--- src/rtl/microwave_ctrl.sv ---
// Microwave oven controller: button/door driven cook sequencer with a
// one-second prescaler, programmable cook time and end-of-cook hold.
//
// state    | meaning
// ---------+-----------------------------------------------------------
// S_IDLE   | no time programmed, waiting for an up press
// S_READY  | time programmed, waiting for start with the door closed
// S_COOK   | heater on, counting remain_sec down once per second
// S_PAUSE  | cook interrupted by door or stop, time and prescaler held
// S_END    | cook finished, holding END_HOLD_SEC seconds before IDLE
module microwave_ctrl #(
    parameter int TICKS_PER_SEC = 100_000_000,
    parameter int STEP_SEC      = 10,
    parameter int MAX_SEC       = 990,
    parameter int END_HOLD_SEC  = 3
) (
    input  logic       clk,
    input  logic       reset,
    input  logic       mode_active,
    input  logic       btn_start,
    input  logic       btn_stop,
    input  logic       btn_up,
    input  logic       btn_down,
    input  logic       door_open,
    output logic [2:0] oven_state,
    output logic [9:0] remain_sec,
    output logic [1:0] door_history,
    output logic       heater_on,
    output logic       end_pulse
);

    typedef enum logic [2:0] {
        S_IDLE  = 3'b000,
        S_READY = 3'b001,
        S_COOK  = 3'b010,
        S_PAUSE = 3'b011,
        S_END   = 3'b100
    } state_t;

    localparam int PW = (TICKS_PER_SEC > 1) ? $clog2(TICKS_PER_SEC) : 1;
    localparam int HW = (END_HOLD_SEC > 1) ? $clog2(END_HOLD_SEC) : 1;
    localparam logic [PW-1:0] PRESC_LAST = PW'(TICKS_PER_SEC - 1);
    localparam logic [HW-1:0] HOLD_LAST  = HW'(END_HOLD_SEC - 1);
    localparam logic [9:0]    STEP_R     = 10'(STEP_SEC);
    localparam logic [9:0]    MAX_R      = 10'(MAX_SEC);

    state_t          state_q, state_nxt;
    logic [PW-1:0]   presc_q, presc_nxt;
    logic [HW-1:0]   hold_q, hold_nxt;
    logic [9:0]      remain_nxt;
    logic            hist1_nxt;
    logic            heater_nxt;
    logic            pulse_nxt;

    logic            start, stop, up, down;
    logic            door_rise;
    logic            wrap;
    logic [10:0]     up_sum;
    logic [9:0]      up_val;
    logic [9:0]      dn_val;

    // Buttons only count while the microwave mode owns the front panel;
    // up and down together cancel each other out.
    assign start     = mode_active & btn_start;
    assign stop      = mode_active & btn_stop;
    assign up        = mode_active & btn_up & ~btn_down;
    assign down      = mode_active & btn_down & ~btn_up;
    assign door_rise = door_open & ~door_history[0];
    assign wrap      = (presc_q == PRESC_LAST);

    // Saturating time adjust, computed one bit wider so the ceiling check cannot wrap.
    assign up_sum = {1'b0, remain_sec} + {1'b0, STEP_R};
    assign up_val = (up_sum > {1'b0, MAX_R}) ? MAX_R : up_sum[9:0];
    assign dn_val = (remain_sec > STEP_R) ? (remain_sec - STEP_R) : 10'd0;

    assign oven_state = state_q;

    // Next-state, cook-time and prescaler decisions.
    always_comb begin
        state_nxt  = state_q;
        remain_nxt = remain_sec;
        presc_nxt  = presc_q;
        hold_nxt   = hold_q;
        case (state_q)
            S_IDLE: begin
                if (up) begin
                    state_nxt  = S_READY;
                    remain_nxt = up_val;
                end
            end
            S_READY: begin
                if (stop) begin
                    state_nxt  = S_IDLE;
                    remain_nxt = '0;
                end else if (start) begin
                    // a start with the door open is swallowed, not deferred
                    if (!door_open) begin
                        state_nxt = S_COOK;
                        presc_nxt = '0;
                    end
                end else if (up) begin
                    remain_nxt = up_val;
                end else if (down) begin
                    remain_nxt = dn_val;
                    if (dn_val == 10'd0) begin
                        state_nxt = S_IDLE;
                    end
                end
            end
            S_COOK: begin
                // pausing wins over a coincident wrap so no second is lost
                if (door_open || stop) begin
                    state_nxt = S_PAUSE;
                end else if (wrap) begin
                    presc_nxt = '0;
                    if (remain_sec <= 10'd1) begin
                        remain_nxt = '0;
                        state_nxt  = S_END;
                        hold_nxt   = '0;
                    end else begin
                        remain_nxt = remain_sec - 10'd1;
                    end
                end else begin
                    presc_nxt = presc_q + 1'b1;
                end
            end
            S_PAUSE: begin
                if (stop) begin
                    state_nxt  = S_IDLE;
                    remain_nxt = '0;
                end else if (start && !door_open) begin
                    state_nxt = S_COOK;
                end
            end
            S_END: begin
                if (stop || door_rise) begin
                    state_nxt = S_IDLE;
                end else if (wrap) begin
                    presc_nxt = '0;
                    if (hold_q == HOLD_LAST) begin
                        state_nxt = S_IDLE;
                    end else begin
                        hold_nxt = hold_q + 1'b1;
                    end
                end else begin
                    presc_nxt = presc_q + 1'b1;
                end
            end
            default: begin
                state_nxt  = S_IDLE;
                remain_nxt = '0;
            end
        endcase

        if (state_nxt == S_IDLE) begin
            presc_nxt = '0;
        end

        hist1_nxt = door_history[1];
        if (state_nxt == S_IDLE) begin
            hist1_nxt = 1'b0;
        end else if (door_rise && (state_q != S_IDLE)) begin
            hist1_nxt = 1'b1;
        end

        heater_nxt = (state_nxt == S_COOK);
        pulse_nxt  = (state_nxt == S_END) && (state_q != S_END);
    end

    // State and output registers; reset overrides every input.
    always_ff @(posedge clk) begin
        if (reset) begin
            state_q      <= S_IDLE;
            remain_sec   <= '0;
            presc_q      <= '0;
            hold_q       <= '0;
            door_history <= '0;
            heater_on    <= 1'b0;
            end_pulse    <= 1'b0;
        end else begin
            state_q      <= state_nxt;
            remain_sec   <= remain_nxt;
            presc_q      <= presc_nxt;
            hold_q       <= hold_nxt;
            door_history <= {hist1_nxt, door_open};
            heater_on    <= heater_nxt;
            end_pulse    <= pulse_nxt;
        end
    end

endmodule

--- config.mk ---
export PLATFORM = asap7
export DESIGN_NAME = microwave_ctrl
export DESIGN_NICKNAME = d
export VERILOG_FILES = /design/src/rtl/microwave_ctrl.sv
export SDC_FILE = /design/constraint.sdc
export NUM_CORES = 1
export LEC_CHECK = 0
export BUFFER_PORTS_ARGS = -buffer_cell BUFx3_ASAP7_75t_R
export CAP_MARGIN = 25
export CORE_UTILIZATION = 45
export CORNER = WC
export CTS_BUF_LIST = BUFx4_ASAP7_75t_R BUFx8_ASAP7_75t_R BUFx16f_ASAP7_75t_R
export DETAILED_ROUTE_END_ITERATION = 10
export SYNTH_ARGS = -nofsm -noshare
export SYNTH_HDL_FRONTEND = slang
export SYNTH_SLANG_ARGS = --single-unit
--- constraint.sdc ---
# times in ps, capacitances in fF
create_clock -name clk -period 770 [get_ports clk]
set_input_delay 38.5 -clock clk [delete_from_list [all_inputs] [get_ports clk]]
set_output_delay 38.5 -clock clk [all_outputs]
set_load 1 [all_outputs]
--- asap7_excerpts/config.mk ---
# Some lines of asap7/config.mk
# A value set with ?= is a default, which the design's own settings replace.
export DONT_USE_CELLS          = *x1p*_ASAP7* *xp*_ASAP7*
export DONT_USE_CELLS          += SDF* ICG*
export MIN_ROUTING_LAYER       ?= M2
export MIN_CLK_ROUTING_LAYER   ?= M4
export MAX_ROUTING_LAYER       ?= M7
--- asap7_excerpts/tech.lef ---
# Some lines of asap7/lef/asap7_tech_1x_201209.lef
LAYER M1
  TYPE ROUTING ;
  DIRECTION VERTICAL ;
  PITCH 0.036 ;
  WIDTH 0.018 ;
END M1
LAYER M2
  TYPE ROUTING ;
  DIRECTION HORIZONTAL ;
  WIDTH 0.018 ;
  PITCH 0.045 0.036 ;
END M2
LAYER M3
  TYPE ROUTING ;
  DIRECTION VERTICAL ;
  PITCH 0.036 ;
  WIDTH 0.018 ;
END M3
LAYER M4
  TYPE ROUTING ;
  DIRECTION HORIZONTAL ;
  PITCH 0.048 ;
  WIDTH 0.024 ;
END M4
LAYER M5
  TYPE ROUTING ;
  DIRECTION VERTICAL ;
  PITCH 0.048 ;
  WIDTH 0.024 ;
END M5
LAYER M6
  TYPE ROUTING ;
  DIRECTION HORIZONTAL ;
  PITCH 0.064 ;
  WIDTH 0.032 ;
END M6
LAYER M7
  TYPE ROUTING ;
  DIRECTION VERTICAL ;
  PITCH 0.064 ;
  WIDTH 0.032 ;
  TYPE ROUTING ;
  DIRECTION VERTICAL ;
END M7
# Some lines of asap7/lef/asap7sc7p5t_28_R_1x_220121a.lef
SITE asap7sc7p5t
  CLASS CORE ;
  SIZE 0.054 BY 0.270 ;
END asap7sc7p5t
--- asap7_excerpts/setRC.tcl ---
# Some lines of asap7/setRC.tcl
# kohm/um and fF/um, for estimates until the routed wires are extracted.
set_layer_rc -layer M2 -resistance 4.62311E-02 -capacitance 1.84542E-01
set_layer_rc -layer M3 -resistance 3.63251E-02 -capacitance 1.53955E-01
set_layer_rc -layer M4 -resistance 2.03083E-02 -capacitance 1.89434E-01
set_layer_rc -layer M5 -resistance 1.93005E-02 -capacitance 1.71593E-01
set_layer_rc -layer M6 -resistance 1.18619E-02 -capacitance 1.76146E-01
set_layer_rc -layer M7 -resistance 1.25311E-02 -capacitance 1.47030E-01
set_wire_rc -signal -resistance 3.23151E-02 -capacitance 1.73323E-01
set_wire_rc -clock -resistance 5.13971E-02 -capacitance 1.44549E-01
--- asap7_excerpts/cells.lib ---
/* Excerpt of the cell library that the flow read, with its values unchanged. It holds, for a
   selection of cell families, the type with the most total area after synthesis (run 1). Some cells
   of the worst setup path after layout (run 1) are included. Delay tables are given for some arcs
   of that path, cut to the rows and columns near its slews and loads. Units and nominal conditions,
   the same in each file, are given once. Other cells, attributes and tables are omitted. */
/* asap7/lib/NLDM/asap7sc7p5t_AO_RVT_SS_nldm_211120.lib.gz */
library (asap7sc7p5t_AO_RVT_SS_nldm_211120) {
  delay_model : table_lookup;
  capacitive_load_unit (1,ff);
  leakage_power_unit : "1pW";
  time_unit : "1ps";
  voltage_unit : "1V";
  input_threshold_pct_fall : 50;
  input_threshold_pct_rise : 50;
  nom_temperature : 100;
  nom_voltage : 0.63;
  output_threshold_pct_fall : 50;
  output_threshold_pct_rise : 50;
  slew_lower_threshold_pct_fall : 10;
  slew_lower_threshold_pct_rise : 10;
  slew_upper_threshold_pct_fall : 90;
  slew_upper_threshold_pct_rise : 90;
  operating_conditions (PVT_0P63V_100C) {
    process : 1;
    temperature : 100;
    voltage : 0.63;
  }
  lu_table_template (delay_template_7x7_x1) {
    variable_1 : input_net_transition;
    variable_2 : total_output_net_capacitance;
  }
  cell (AO31x2_ASAP7_75t_R) {
    area : 0.23328;
    pin (Y) {
      direction : output;
      function : "(A1 * A2 * A3) + (B)";
      max_capacitance : 92.16;
      timing () {
        related_pin : "A3";
        timing_sense : positive_unate;
        timing_type : combinational;
        cell_fall (delay_template_7x7_x1) {
          index_1 ("10, 20, 40, 80");
          index_2 ("2.88, 5.76, 11.52");
          values ( \
            "35.9049, 43.8496, 58.3646", \
            "38.491, 46.4434, 60.9654", \
            "43.3388, 51.314, 65.8248", \
            "50.7646, 58.9492, 73.6473" \
          );
        }
      }
    }
    pin (A1) {
      direction : input;
      capacitance : 1.02485;
    }
    pin (A2) {
      direction : input;
      capacitance : 0.952211;
    }
    pin (A3) {
      direction : input;
      capacitance : 0.942882;
    }
    pin (B) {
      direction : input;
      capacitance : 0.85922;
    }
  }
}
/* asap7/lib/NLDM/asap7sc7p5t_INVBUF_RVT_SS_nldm_220122.lib.gz */
library (asap7sc7p5t_INVBUF_RVT_SS_nldm_211120) {
  lu_table_template (delay_template_7x7_x1) {
    variable_1 : input_net_transition;
    variable_2 : total_output_net_capacitance;
  }
  cell (INVx1_ASAP7_75t_R) {
    area : 0.04374;
    pin (Y) {
      direction : output;
      function : "!A";
      max_capacitance : 46.08;
      timing () {
        related_pin : "A";
        timing_sense : negative_unate;
        timing_type : combinational;
        cell_fall (delay_template_7x7_x1) {
          index_1 ("40, 80, 160");
          index_2 ("1.44, 2.88, 5.76, 11.52");
          values ( \
            "23.5335, 31.9242, 45.8725, 73.6283", \
            "32.2549, 44.0278, 61.344, 89.3587", \
            "43.8698, 60.0924, 84.6722, 119.795" \
          );
        }
      }
    }
    pin (A) {
      direction : input;
      capacitance : 0.578766;
    }
  }
}
/* asap7/lib/NLDM/asap7sc7p5t_OA_RVT_SS_nldm_211120.lib.gz */
library (asap7sc7p5t_OA_RVT_SS_nldm_211120) {
  cell (OA21x2_ASAP7_75t_R) {
    area : 0.10206;
    leakage_power () {
      value : 2495.68;
    }
    pin (Y) {
      direction : output;
      function : "(A1 * B) + (A2 * B)";
      max_capacitance : 92.16;
    }
    pin (A1) {
      direction : input;
      capacitance : 0.513005;
    }
    pin (A2) {
      direction : input;
      capacitance : 0.542924;
    }
    pin (B) {
      direction : input;
      capacitance : 0.531608;
    }
  }
}
/* asap7/lib/NLDM/asap7sc7p5t_SEQ_RVT_SS_nldm_220123.lib */
library (asap7sc7p5t_SEQ_RVT_SS_nldm_220123) {
  lu_table_template (delay_template_7x7) {
    variable_1 : input_net_transition;
    variable_2 : total_output_net_capacitance;
  }
  cell (DFFHQNx1_ASAP7_75t_R) {
    area : 0.2916;
    leakage_power () {
      value : 3148.24;
    }
    pin (QN) {
      direction : output;
      function : "IQN";
      max_capacitance : 46.08;
      timing () {
        related_pin : "CLK";
        timing_sense : non_unate;
        timing_type : rising_edge;
        cell_rise (delay_template_7x7) {
          index_1 ("10, 20, 40");
          index_2 ("5.76, 11.52, 23.04");
          values ( \
            "111.962, 149.964, 223.905", \
            "115.641, 153.635, 227.579", \
            "122.435, 160.434, 234.392" \
          );
        }
      }
    }
    pin (CLK) {
      direction : input;
      capacitance : 0.446638;
    }
    pin (D) {
      direction : input;
      capacitance : 0.524726;
    }
    ff (IQN,IQNN) {
      clocked_on : "CLK";
      next_state : "!D";
    }
  }
}
/* asap7/lib/NLDM/asap7sc7p5t_SIMPLE_RVT_SS_nldm_211120.lib.gz */
library (asap7sc7p5t_SIMPLE_RVT_SS_nldm_211120) {
  lu_table_template (delay_template_7x7_x1) {
    variable_1 : input_net_transition;
    variable_2 : total_output_net_capacitance;
  }
  cell (AND3x1_ASAP7_75t_R) {
    area : 0.08748;
    leakage_power () {
      value : 1507.8;
    }
    pin (Y) {
      direction : output;
      function : "(A * B * C)";
      max_capacitance : 46.08;
      timing () {
        related_pin : "A";
        timing_sense : positive_unate;
        timing_type : combinational;
        cell_rise (delay_template_7x7_x1) {
          index_1 ("40, 80, 160");
          index_2 ("0.72, 1.44");
          values ( \
            "42.2451, 48.0964", \
            "51.2541, 57.2655", \
            "64.2065, 70.3738" \
          );
        }
      }
    }
    pin (A) {
      direction : input;
      capacitance : 0.548668;
    }
    pin (B) {
      direction : input;
      capacitance : 0.511133;
    }
    pin (C) {
      direction : input;
      capacitance : 0.510343;
    }
  }
  cell (NAND2x1_ASAP7_75t_R) {
    area : 0.08748;
    pin (Y) {
      direction : output;
      function : "(!A) + (!B)";
      max_capacitance : 46.08;
      timing () {
        related_pin : "B";
        timing_sense : negative_unate;
        timing_type : combinational;
        cell_rise (delay_template_7x7_x1) {
          index_1 ("20, 40, 80");
          index_2 ("5.76, 11.52");
          values ( \
            "50.5575, 87.4359", \
            "57.8283, 94.6082", \
            "72.7843, 109.539" \
          );
        }
      }
    }
    pin (A) {
      direction : input;
      capacitance : 0.924899;
    }
    pin (B) {
      direction : input;
      capacitance : 0.924444;
    }
  }
  cell (OR3x1_ASAP7_75t_R) {
    area : 0.08748;
    leakage_power () {
      value : 1201.74;
    }
    pin (Y) {
      direction : output;
      function : "(A) + (B) + (C)";
      max_capacitance : 46.08;
      timing () {
        related_pin : "B";
        timing_sense : positive_unate;
        timing_type : combinational;
        cell_fall (delay_template_7x7_x1) {
          index_1 ("20, 40, 80, 160");
          index_2 ("5.76, 11.52");
          values ( \
            "75.676, 104.29", \
            "80.0209, 108.62", \
            "88.192, 116.881", \
            "100.062, 129.31" \
          );
        }
      }
    }
    pin (A) {
      direction : input;
      capacitance : 0.549179;
    }
    pin (B) {
      direction : input;
      capacitance : 0.510903;
    }
    pin (C) {
      direction : input;
      capacitance : 0.511424;
    }
  }
}
# Yosys cells after proc, flatten, opt, wreduce, memory -nomap -nowiden

Cells that the tools add are included.
W data, S select, Z words.

Magnitude comparators: 3
Mux-type cells: 42
Equality and inequality tests: 22
Reduce and logical (&&, ||, !) cells: 16
Add/subtract/negate cells: 5
Bitwise logic cells: 11

Operators by type and width:

| kind                    | count |
|---|---|
| $mux W27                | 6 |
| $mux W10                | 11 |
| $pmux W27 S3            | 1 |
| $pmux W10 S5            | 1 |
| $mux W3                 | 15 |
| $add A27 B1 Y27 const B | 1 |
| $eq A27 B27 Y1 const B  | 1 |
| $ne A2 B2 Y1 const B    | 11 |
| $pmux W3 S5             | 1 |
| $reduce_and A7 Y1       | 2 |
| $mux W2                 | 6 |
| $add A10 B4 Y11 const B | 1 |
| $gt A11 B10 Y1 const B  | 1 |
| $gt A10 B4 Y1 const B   | 1 |
| $le A10 B1 Y1 const B   | 1 |
| $logic_not A10 Y1       | 1 |
| $sub A10 B1 Y10 const B | 1 |
| $sub A10 B4 Y10 const B | 1 |
| $eq A3 B2 Y1 const B    | 3 |
| $and A1 B1 Y1           | 7 |
| $eq A3 B3 Y1 const B    | 2 |
| $logic_not A3 Y1        | 2 |
| $ne A3 B3 Y1 const B    | 2 |
| $reduce_and A6 Y1       | 1 |
| 12 further kinds        | 19 |

Input bits: 8
Output and inout port bits: 17
Register bits: 46
Logic and storage cells: 107

# Longest topological paths before layout

Gate-level depths: netlist (run 1).

Word-level depth: 11
Depth in mapped cells: 10
Gate-level depth less buffers: 7

# Worst setup path before layout (run 1)

Ideal clock, no wire load.

Kind: flip-flop to flip-flop
Start point: reg presc_q[0]
End point: reg presc_q[26]
Stages on the path, launching flop included: 9
Path slack: 192.3 ps
Data required time: 740.6 ps
Setup time: 29.4 ps
Clock period less this slack: 577.7 ps
Buffers on the path: 1
Data arrival time: 548.3 ps
Path through: DFFHQNx1 OR4x2 OR4x1 OR5x1 AO21x1 BUFx6f OR5x1 XNOR2x1 NOR2x2

Cells in the longest elaborated chain, start to end: 6
Elaborated cells on any way between the ends: 13
Those cells by class: add/sub (1); eq/ne (1); mux (9); reduce/logical (2)

Ends and longest elaborated chain:

| element                                                                 | RTL line | text |
|---|---|---|
| start, declared                                                         | 48       | `logic [PW-1:0] presc_q, presc_nxt;` |
| start signal, assigned                                                  | 183      | `presc_q <= presc_nxt;` |
| parallel branches: the longest is 6 deep, another holds $add A27 B1 Y27 | -        |  |

Several ways; the timed one is not identified. The select of a mux whose other input is x is not followed.
A chain may end at the register's enable or synchronous reset.

# Worst setup path in the final report (run 1)

Start point: reg state_q[1], in the netlist oven_state[1]
End point: reg presc_q[5]

Cells in the longest elaborated chain, start to end: 8
Elaborated cells on any way between the ends: 31
Those cells by class: eq/ne (9); mux (17); reduce/logical (5)

Ends and longest elaborated chain:

| element                           | RTL line | text |
|---|---|---|
| start, declared                   | 47       | `state_t state_q, state_nxt;` |
| start signal, assigned            | 181      | `state_q <= state_nxt;` |
| $mux W3                           | 105      | `if (dn_val == 10'd0) begin` |
| $mux W3                           | 103      | `end else if (down) begin` |
| $mux W3                           | 101      | `end else if (up) begin` |
| $mux W3                           | 95       | `end else if (start) begin` |
| $mux W3                           | 92       | `if (stop) begin` |
| $pmux W3 S5                       | 84       | `case (state_q)` |
| $logic_not A3 Y1                  | 155      | `if (state_nxt == S_IDLE) begin` |
| $reduce_or A2 Y1 (no source line) | -        |  |

Several ways; a longest one is shown, not always the timed one.

# Use of the excerpt's cells after synthesis (run 1)

Cells by type:

| cell             | count | area of all instances (um2) |
|---|---|---|
| DFFHQNx1         | 46    | 13.414 |
| OA21x2           | 29    | 2.960 |
| OR3x1            | 28    | 2.449 |
| AND3x1           | 24    | 2.100 |
| INVx1            | 47    | 2.056 |
| NAND2x1          | 17    | 1.487 |
| AO31x2           | 2     | 0.467 |
| other types (31) | 194   | 21.710 |
| all cells        | 387   | 46.641 |

# Slew, load and delay along the final worst setup path (run 1)

Extracted parasitics: loads include the wires, and delays are computed at the effective capacitance, not at the whole load.

Kind: flip-flop to flip-flop
Launch clock arrival: 84.0 ps

Arcs:

| cell     | timing arc | edges        | input wire delay (ps) | input transition (ps) | output load (fF) | cell delay (ps) |
|---|---|---|---|---|---|---|
| DFFHQNx1 | CLK to QN  | rise to rise | 0.0                   | 38.8                  | 5.76             | 121.9 |
| INVx1    | A to Y     | rise to fall | 0.4                   | 99.4                  | 3.12             | 49.4 |
| OR4x1    | B to Y     | fall to fall | 0.2                   | 54.9                  | 5.58             | 94.9 |
| OR3x1    | B to Y     | fall to fall | 0.3                   | 73.9                  | 8.62             | 99.9 |
| AND3x1   | B to Y     | fall to fall | 0.2                   | 102.2                 | 1.95             | 51.3 |
| AO31x2   | A3 to Y    | fall to fall | 0.1                   | 27.0                  | 2.91             | 40.1 |
| NAND2x1  | B to Y     | fall to rise | 0.3                   | 22.6                  | 9.72             | 75.6 |
| AND3x1   | A to Y     | rise to rise | 1.8                   | 155.3                 | 0.57             | 62.2 |

Data arrival time: 682.6 ps
Data required time: 834.9 ps
Path slack: 152.3 ps

==> metrics, run 1 <==
Simple-Gate Fraction of Synth Area=0.317; area share of fa/ha/maj cells after synthesis=0; crit-path max cell delay=122 ps; final hold vios=0; via count=3,453; fin worst setup slack=152 ps; Nets=406; clk buf depth=2; wirelength, routed=890 um; Slew headroom=0.471; gpl congestion=0.530; Iter 0 DRT Violations=76; most common library cells after synthesis=47 x INVx1, 46 x DFFHQNx1, 29 x OA21x2; initial core utilization=0.460; Routed Antenna Nets=0; Tmin final=618 ps; Power, Total=205 uW; flops & latches, synth=46; Compound-Gate Fraction of Synth Area=0.262; RSZ-0062 raised after global routing=no; post-synth cell types=38; VDD IR max=1.51 mV; slowest CP cell=DFFHQNx1; CTS Buf Count=5; kind of critical path=flop to flop; CTS root buf=BUFx4; worst-skew pair later-pin latency=85 ps; crit path DAT=683 ps; Port Buffers=24; fraction of synthesized cell area in xor and xnor cells=0.0491; # rows=37; ys flop type=DFFHQNx1; Resize count post-CTS=0; post-synthesis sequential area ratio=0.288; hpwl dp=641 um; ant diodes=0; Final setup viols=0; final period utilization=0.802; area delta synth->final=7.13%; Worst Tran Pin Value=169 ps; fillers=553; global route total overflow=0; largest net degree at the start of global routing=15; main combinational cell family by area after synthesis=simple AND/OR/NAND/NOR gates; drt pass-1 iters=4; Hold Crit Class=primary input to flop; top cell type's share of synthesized area=0.288; worst hold slack=9.96 ps; most frequent cell after synthesis=INVx1; critical path, cell by cell=INVx1 > OR4x1 > OR3x1 > AND3x1 > AO31x2 > NAND2x1 > AND3x1; Slew Limit Fails=0; Power Density=4110 nW/um2; dpl cell area=49.0 um2; leading area contributor after synthesis=DFFHQNx1; DIE WIDTH=12.2 um; Max Cap Violations=0; Async SR Flop Fraction=0; status=finished clean; Area contributors post-synth=DFFHQNx1 29%, OA21x2 6.3%, OR3x1 5.3%; GRT Overall Usage=0.0730; clock tree from TritonCTS=built; synth warn=1; Sink Count=46; worst-path maximum fanout=14; Critical Path RT=835 ps; Worst setup EP type=flop; WL/cell=1.88 um; H-Tree Depth=2; Final Skew=5.53 ps; post-route design area=50.0 um2; layout cell share with drive strength beyond 1=0.311; Post-CTS Setup Bufs=0; CP dominant cell by count=AND3x1; post-synthesis area per instance=0.121 um2; startpoint types=flop; cell count after synthesis=387; Leakage=636 nW; Die Area=148 um2; Setup TNS Final=0 ps; # DRC=0; first-pass GRT wire length=1430 um; Place WS=154 ps; Die Ht=12.2 um; number of global-route vias before repair=3,020; vias per cell=7.30; Reg clk slew, reported paths=40 ps; fmax=1.62 GHz; Synth Cell Area=46.6 um2; # IOs=25; Synthesized Nets=395; Core Box Area=101 um2
==> final cells by class <==
type                            instances  area (um2)  area share
Clock inverter                          1      0.0729     0.00146
Inverter                               47        2.06      0.0411
Multi-Input combinational cell        272        29.3       0.587
Sequential cell                        46        13.4       0.268
Timing Repair Buffer                   26        2.25      0.0449
Clock buffer                            7       0.714      0.0143
Tap cell                               74        2.16      0.0432
==> routing by layer <==
metal  GRT usage  wire [um]  part of all wire
M7             0          0                 0
M4        0.0249         69             0.078
M3         0.133        410              0.46
M2         0.179        390              0.44
M5        0.0216         20             0.022
M6             0          0                 0
==> sequential cells by signal, summed over array words and instances (netlist names) <==
signal,flops
door_history,2
end_pulse,1
heater_on,1
hold_q,2
oven_state,3
presc_q,27
remain_sec,10
==> power by group <==
| part | leakage, nW | switching (mW) | internal, mW |
|---|---|---|---|
| clock network | 12.6 | 0.0181 | 0.0132 |
| registers | 117 | 0.0104 | 0.0633 |
| logic | 506 | 0.0534 | 0.0463 |
| total | 636 | 0.0818 | 0.123 |
==> layout by cell type (no fill, tap or decap), types with 5 or more instances in the layout <==
cell type,n
AND2x2,11
AND3x1,24
AND4x1,10
AO21x1,21
AOI21x1,9
BUFx3,24
BUFx4,7
DFFHQNx1,46
INVx1,47
NAND2x1,17
NOR2x1,21
OA211x2,17
OA21x2,29
OAI21x1,7
OR2x2,5
OR3x1,28
OR4x1,13
OR4x2,5
XNOR2x2,11
==> through the flow <==
step	std cells	util
CTS	473	0.493
floorplan	387	-
global route	473	0.493
finish	473	0.493
global placement	463	0.483
detailed placement	463	0.483
==> critical path: cells and delay by family, from the launching register on <==
family / cells / cell delay (ps)
compound gates: 1 / 40
buf+inv: 1 / 49
flops: 1 / 122
simple gates: 5 / 384
==> repair_timing <==
action,4_1_cts,5_1_grt
hold buffers,2,0
hold endpoints to repair,10,0
setup endpoints to repair,0,0
==> cell families (layout without fill, tap and decap cells) <==
group	Yosys count	in the layout
simple gates	153	153
compound gates	105	105
buf+inv	69	81
flops	46	46
xor+xnor	14	14
==> final timing paths <==
path,startpoint,to,slack (ps),depth (start not counted)
hold / removal,reset,remain_sec[6],10,3
setup reg to reg,oven_state[1],presc_q[5],152,7
hold reg to reg,door_history[1],door_history[1],102,2
setup / recovery,oven_state[1],presc_q[5],152,7
(Power assumes the default switching activity.)
==> run 2, diff against run 1 <==
Clock period 770 ps to 635 ps, I/O delays scaled along.
==> metrics, run 2 (synthesis gave the netlist of run 1 again) <==
Setup TNS Final=0 ps (unchanged); status=finished clean; CTS Buf Count=5 (unchanged); Sink Count=46 (unchanged); number of global-route vias before repair=3,192 (+5.7%); Slew Limit Fails=0 (unchanged); H-Tree Depth=2 (unchanged); Final setup viols=0 (unchanged); DIE WIDTH=12.2 um (unchanged); drt pass-1 iters=4 (unchanged); kind of critical path=flop to flop; clock tree from TritonCTS=built; slowest CP cell=DFFHQNx1; Hold Crit Class=primary input to flop; largest net degree at the start of global routing=15 (unchanged); crit-path max cell delay=96 ps (-26 ps); Worst setup EP type=flop; Critical Path RT=700 ps (-135 ps); fillers=548 (-0.90%); most frequent cells in the layout=47 x INVx1, 46 x DFFHQNx1, 29 x OA21x2, 28 x OR3x1; Largest Register=presc_q; VDD IR max=2.04 mV (+35%); Leakage=658 nW (+3.5%); post-route design area=51.0 um2 (+2.2%); fmax=1.68 GHz (+3.8%); Worst Hold Path EP=remain_sec[6]; GRT Overall Usage=0.0745 (+0.00154); first-pass GRT wire length=1460 um (+2.3%); r2r worst-path depth=7 (unchanged); Die Ht=12.2 um (unchanged); Tmin final=595 ps (-22.6 ps); Hold Path Depth=3 (unchanged); clk buf depth=2 (unchanged); Max Cap Violations=0 (unchanged); Power Density=4980 nW/um2 (+21%); Iter 0 DRT Violations=89 (+17%); gpl congestion=0.525 (-0.85%); worst-skew pair later-pin latency=85 ps (about the same); reg-to-reg slack, setup=40 ps (-112 ps); worst hold slack=1.65 ps (-8.31 ps); Nets=420 (+3.4%); startpoint types=flop; hold path start=reset; Routed Antenna Nets=0 (unchanged); crit path DAT=660 ps (-23 ps); Worst Tran Pin Value=165 ps (-4.60 ps); Die Area=148 um2 (unchanged); Power, Total=254 uW (+24%); Core Box Area=101 um2 (unchanged); hpwl dp=653 um (+1.9%); r2r startpoint=presc_q[3]; Final Skew=5.47 ps (-0.0671 ps); final hold vios=0 (unchanged); CTS root buf=BUFx4; dpl cell area=50.0 um2 (+1.9%); WL/cell=1.84 um (-2.2%); critical path, cell by cell=OR4x2 > OR4x1 > OR5x1 > AO21x1 > OR5x1 > XNOR2x1 > NOR2x2; final period utilization=0.937 (+0.135); ant diodes=0 (unchanged); initial core utilization=0.460 (unchanged); # DRC=0 (unchanged); vias per cell=7.26 (-0.57%); # IOs=25 (unchanged); via count=3,535 (+2.4%); worst-path maximum fanout=9 (-5); area delta synth->final=9.44%; max reg flops=27 (unchanged); layout cell share with drive strength beyond 1=0.334 (+0.0234); wirelength, routed=896 um (+0.67%); Port Buffers=24 (unchanged); # rows=37 (unchanged); Crit path max-delay family=simple AND/OR/NAND/NOR gates; r2r endpoint=presc_q[26]; Reg clk slew, reported paths=40 ps (about the same); RSZ-0062 raised after global routing=no; crit path buf inv count=0 (-1); most common cell after layout, fill and taps aside=INVx1; Slew headroom=0.485 (+0.0144); CP dominant cell by count=OR5x1; global route total overflow=0 (unchanged); Post-CTS Setup Bufs=0 (unchanged)
## run 2: power breakdown
part / switching (mW) / internal (mW) / total, mW
clock network: 0.0221 / 0.0178 / 0.0399
logic: 0.0712 / 0.0585 / 0.130
registers: 0.00725 / 0.0767 / 0.0841
## run 2: per-layer routing
layer  track usage  up-vias  wire length (um)
M1               -     1423                 -
M2           0.181     1930               392
M3           0.138      161               410
M4          0.0251       21                72
M5          0.0216        0                20
M6               0        0                 0
M7               0        -                 0
## run 2: worst max-delay path by stage
| stage | startpoint | to | slack (ps) | cells after the start |
|---|---|---|---|---|
| 5_1_grt | presc_q[1] | presc_q[26] | 20 | 7 |
| 3_5_place_dp | presc_q[3] | presc_q[26] | 46 | 7 |
| 6_report | presc_q[3] | presc_q[26] | 40 | 7 |
| 4_1_cts | presc_q[3] | presc_q[26] | 40 | 7 |
| 2_1_floorplan | presc_q[0] | presc_q[26] | 57 | 8 |
| 3_3_place_gp | presc_q[3] | presc_q[26] | 51 | 7 |
## run 2: layout make-up
cell class | count | area, um2 | share of cell area
Clock buffer | 7 | 0.787 | 0.0154
Clock inverter | 1 | 0.0583 | 0.00114
Inverter | 47 | 2.06 | 0.0403
Multi-Input combinational cell | 272 | 29.3 | 0.574
Sequential cell | 46 | 13.4 | 0.263
Tap cell | 74 | 2.16 | 0.0423
Timing Repair Buffer | 40 | 3.27 | 0.0640
## run 2: through the flow
step / setup slack [ps] / utilization / std cells
finish: 39.8 / 0.503 / 487
global placement: 50.7 / 0.493 / 476
CTS: 40.1 / 0.503 / 486
detailed placement: 45.9 / 0.493 / 476
floorplan: 57.3 / - / 387
global route: 20.4 / 0.503 / 487
## run 2: worst reg2reg max path, stage delays in order (launching register included)
cell and delay (ps):
DFFHQNx1 96, OR4x2 86, OR4x1 88, OR5x1 90, AO21x1 68, OR5x1 88
XNOR2x1 42, NOR2x2 16
## run 2: timing repair
item,in CTS,in global routing
endpoints found under the hold margin,10,1
hold buffers,2,1
resized for setup,0,0
==> run 3, diff against run 2 <==
Settings changed: CORE_UTILIZATION 45 to 43.
==> metrics, run 3 (synthesis gave the netlist of run 1 again) <==
status=finished clean; area delta synth->final=9.41% (about the same); Die Ht=12.4 um (+1.9%); ant diodes=0 (unchanged); Final setup viols=0 (unchanged); M2 usage=0.179 (-0.00201); kind of critical path=flop to flop; global route total overflow=0 (unchanged); Port Buffers=24 (unchanged); Routed Antenna Nets=0 (unchanged); Sink Count=46 (unchanged); CTS Buf Count=5 (unchanged); M3 Resource Use GR=0.142 (+0.00382); clk buf depth=2 (unchanged); number of global-route vias before repair=3,250 (+1.8%); Leakage=656 nW (-0.30%); Place WS=43.9 ps (-2.00 ps); DIE WIDTH=12.4 um (+1.9%); Slew headroom=0.493 (+0.00712); drt pass-1 iters=4 (unchanged); Die Area=154 um2 (+3.9%); Worst setup EP type=flop; vias per cell=7.19 (-0.97%); most common cell after layout, fill and taps aside=INVx1; Final Skew=6.25 ps (+0.783 ps); startpoint types=flop; Nets=419 (-0.24%); # IOs=25 (unchanged); Post-CTS Setup Bufs=0 (unchanged); most used routing layer=M2; # hold bufs at CTS=2 (unchanged); Reg clk slew, reported paths=40 ps (about the same); CTS root buf=BUFx4; Critical Path RT=696 ps (-4 ps); # rows=38 (+2.7%); Register Area=13.4 um2 (unchanged); M4 GRT Util=0.0221 (-0.00302); Hold Crit Class=primary input to flop; Max Cap Violations=0 (unchanged); first-pass GRT wire length=1490 um (+1.7%); largest net degree at the start of global routing=15 (unchanged); Worst Tran Pin Value=162 ps (-2.28 ps); final period utilization=0.939 (+0.00214); Setup TNS Final=0 ps (unchanged); WL/cell=1.84 um (-0.20%); gpl congestion=0.533 (+1.4%); Core Box Area=106 um2 (+4.9%); fillers=563 (+2.7%); Slew Limit Fails=0 (unchanged); dpl cell area=50.0 um2 (+0.12%); layout cell share with drive strength beyond 1=0.333 (-0.00162); H-Tree Depth=2 (unchanged); Largest Register=presc_q; VDD IR max=1.59 mV (-22%); fmax=1.68 GHz (-0.23%); most frequent cells in the layout=47 x INVx1, 46 x DFFHQNx1, 29 x OA21x2, 28 x OR3x1; worst-skew pair later-pin latency=84 ps (about the same); final hold vios=0 (unchanged); via count=3,508 (-0.76%); worst-path maximum fanout=9 (unchanged); wirelength, routed=896 um (unchanged); Iter 0 DRT Violations=56 (-37%); hpwl dp=660 um (+0.98%); fin worst setup slack=38.5 ps (-1.36 ps); Tmin final=597 ps (+1.36 ps); RSZ-0062 raised after global routing=no; Multi-input gate area=29.3 um2 (unchanged); crit path DAT=658 ps (-2 ps); # DRC=0 (unchanged); post-route design area=51.0 um2 (about the same); max reg flops=27 (unchanged); clock tree from TritonCTS=built; initial core utilization=0.438 (-0.0214); GRT Overall Usage=0.0735 (-0.000961); Power Density=4970 nW/um2 (-0.14%); Resize count post-CTS=0 (unchanged)
[run 3: changes by cell type in the layout (fill, tap and decap cells not counted)]
cell,delta
BUFx2,-1
[run 3: cell type report]
class                      count  area share
inverter                      47      0.0403
tap                           76      0.0434
timing repair buffer          39      0.0626
clock inverter                 1     0.00114
sequential                    46       0.263
multi-input combinational    272       0.574
clock buffer                   7      0.0154
[run 3: per-layer routing]
metal | part of all wire | routed length, um | vias to the layer above
M3 | 0.49 | 436 | 146
M4 | 0.063 | 56 | 22
M1 | - | - | 1421
M6 | 0 | 0 | 0
M5 | 0.017 | 15 | 0
M2 | 0.43 | 388 | 1919
M7 | 0 | 0 | -
[run 3: power breakdown]
group / internal, mW / switching [mW]
clock network: 0.0178 / 0.0215
logic: 0.0587 / 0.0719
registers: 0.0768 / 0.00655
[run 3: final timing paths]
| check | from | endpoint | slack, ps | depth (start not counted) |
|---|---|---|---|---|
| max reg2reg | presc_q[1] | presc_q[26] | 38 | 7 |
| min reg2reg | door_history[1] | door_history[1] | 102 | 2 |
| min | reset | remain_sec[6] | 4 | 3 |
| max | presc_q[1] | presc_q[26] | 38 | 7 |
[run 3: critical path: stages (launching register included)]
cell and delay [ps]:
DFFHQNx1 98, OR4x2 85, OR4x1 89, OR5x1 89, AO21x1 67, OR5x1 87, XNOR2x1 42, NOR2x2 15
[run 3: through the flow]
step	hold slack, ps	cells	utilization	power, mW
global placement	76.7	478	0.470	0.217
detailed placement	77.1	478	0.470	0.217
floorplan	42.7	387	-	0.200
global route	4.37	488	0.480	0.264
finish	4.50	488	0.480	0.254
CTS	4.02	488	0.480	0.255
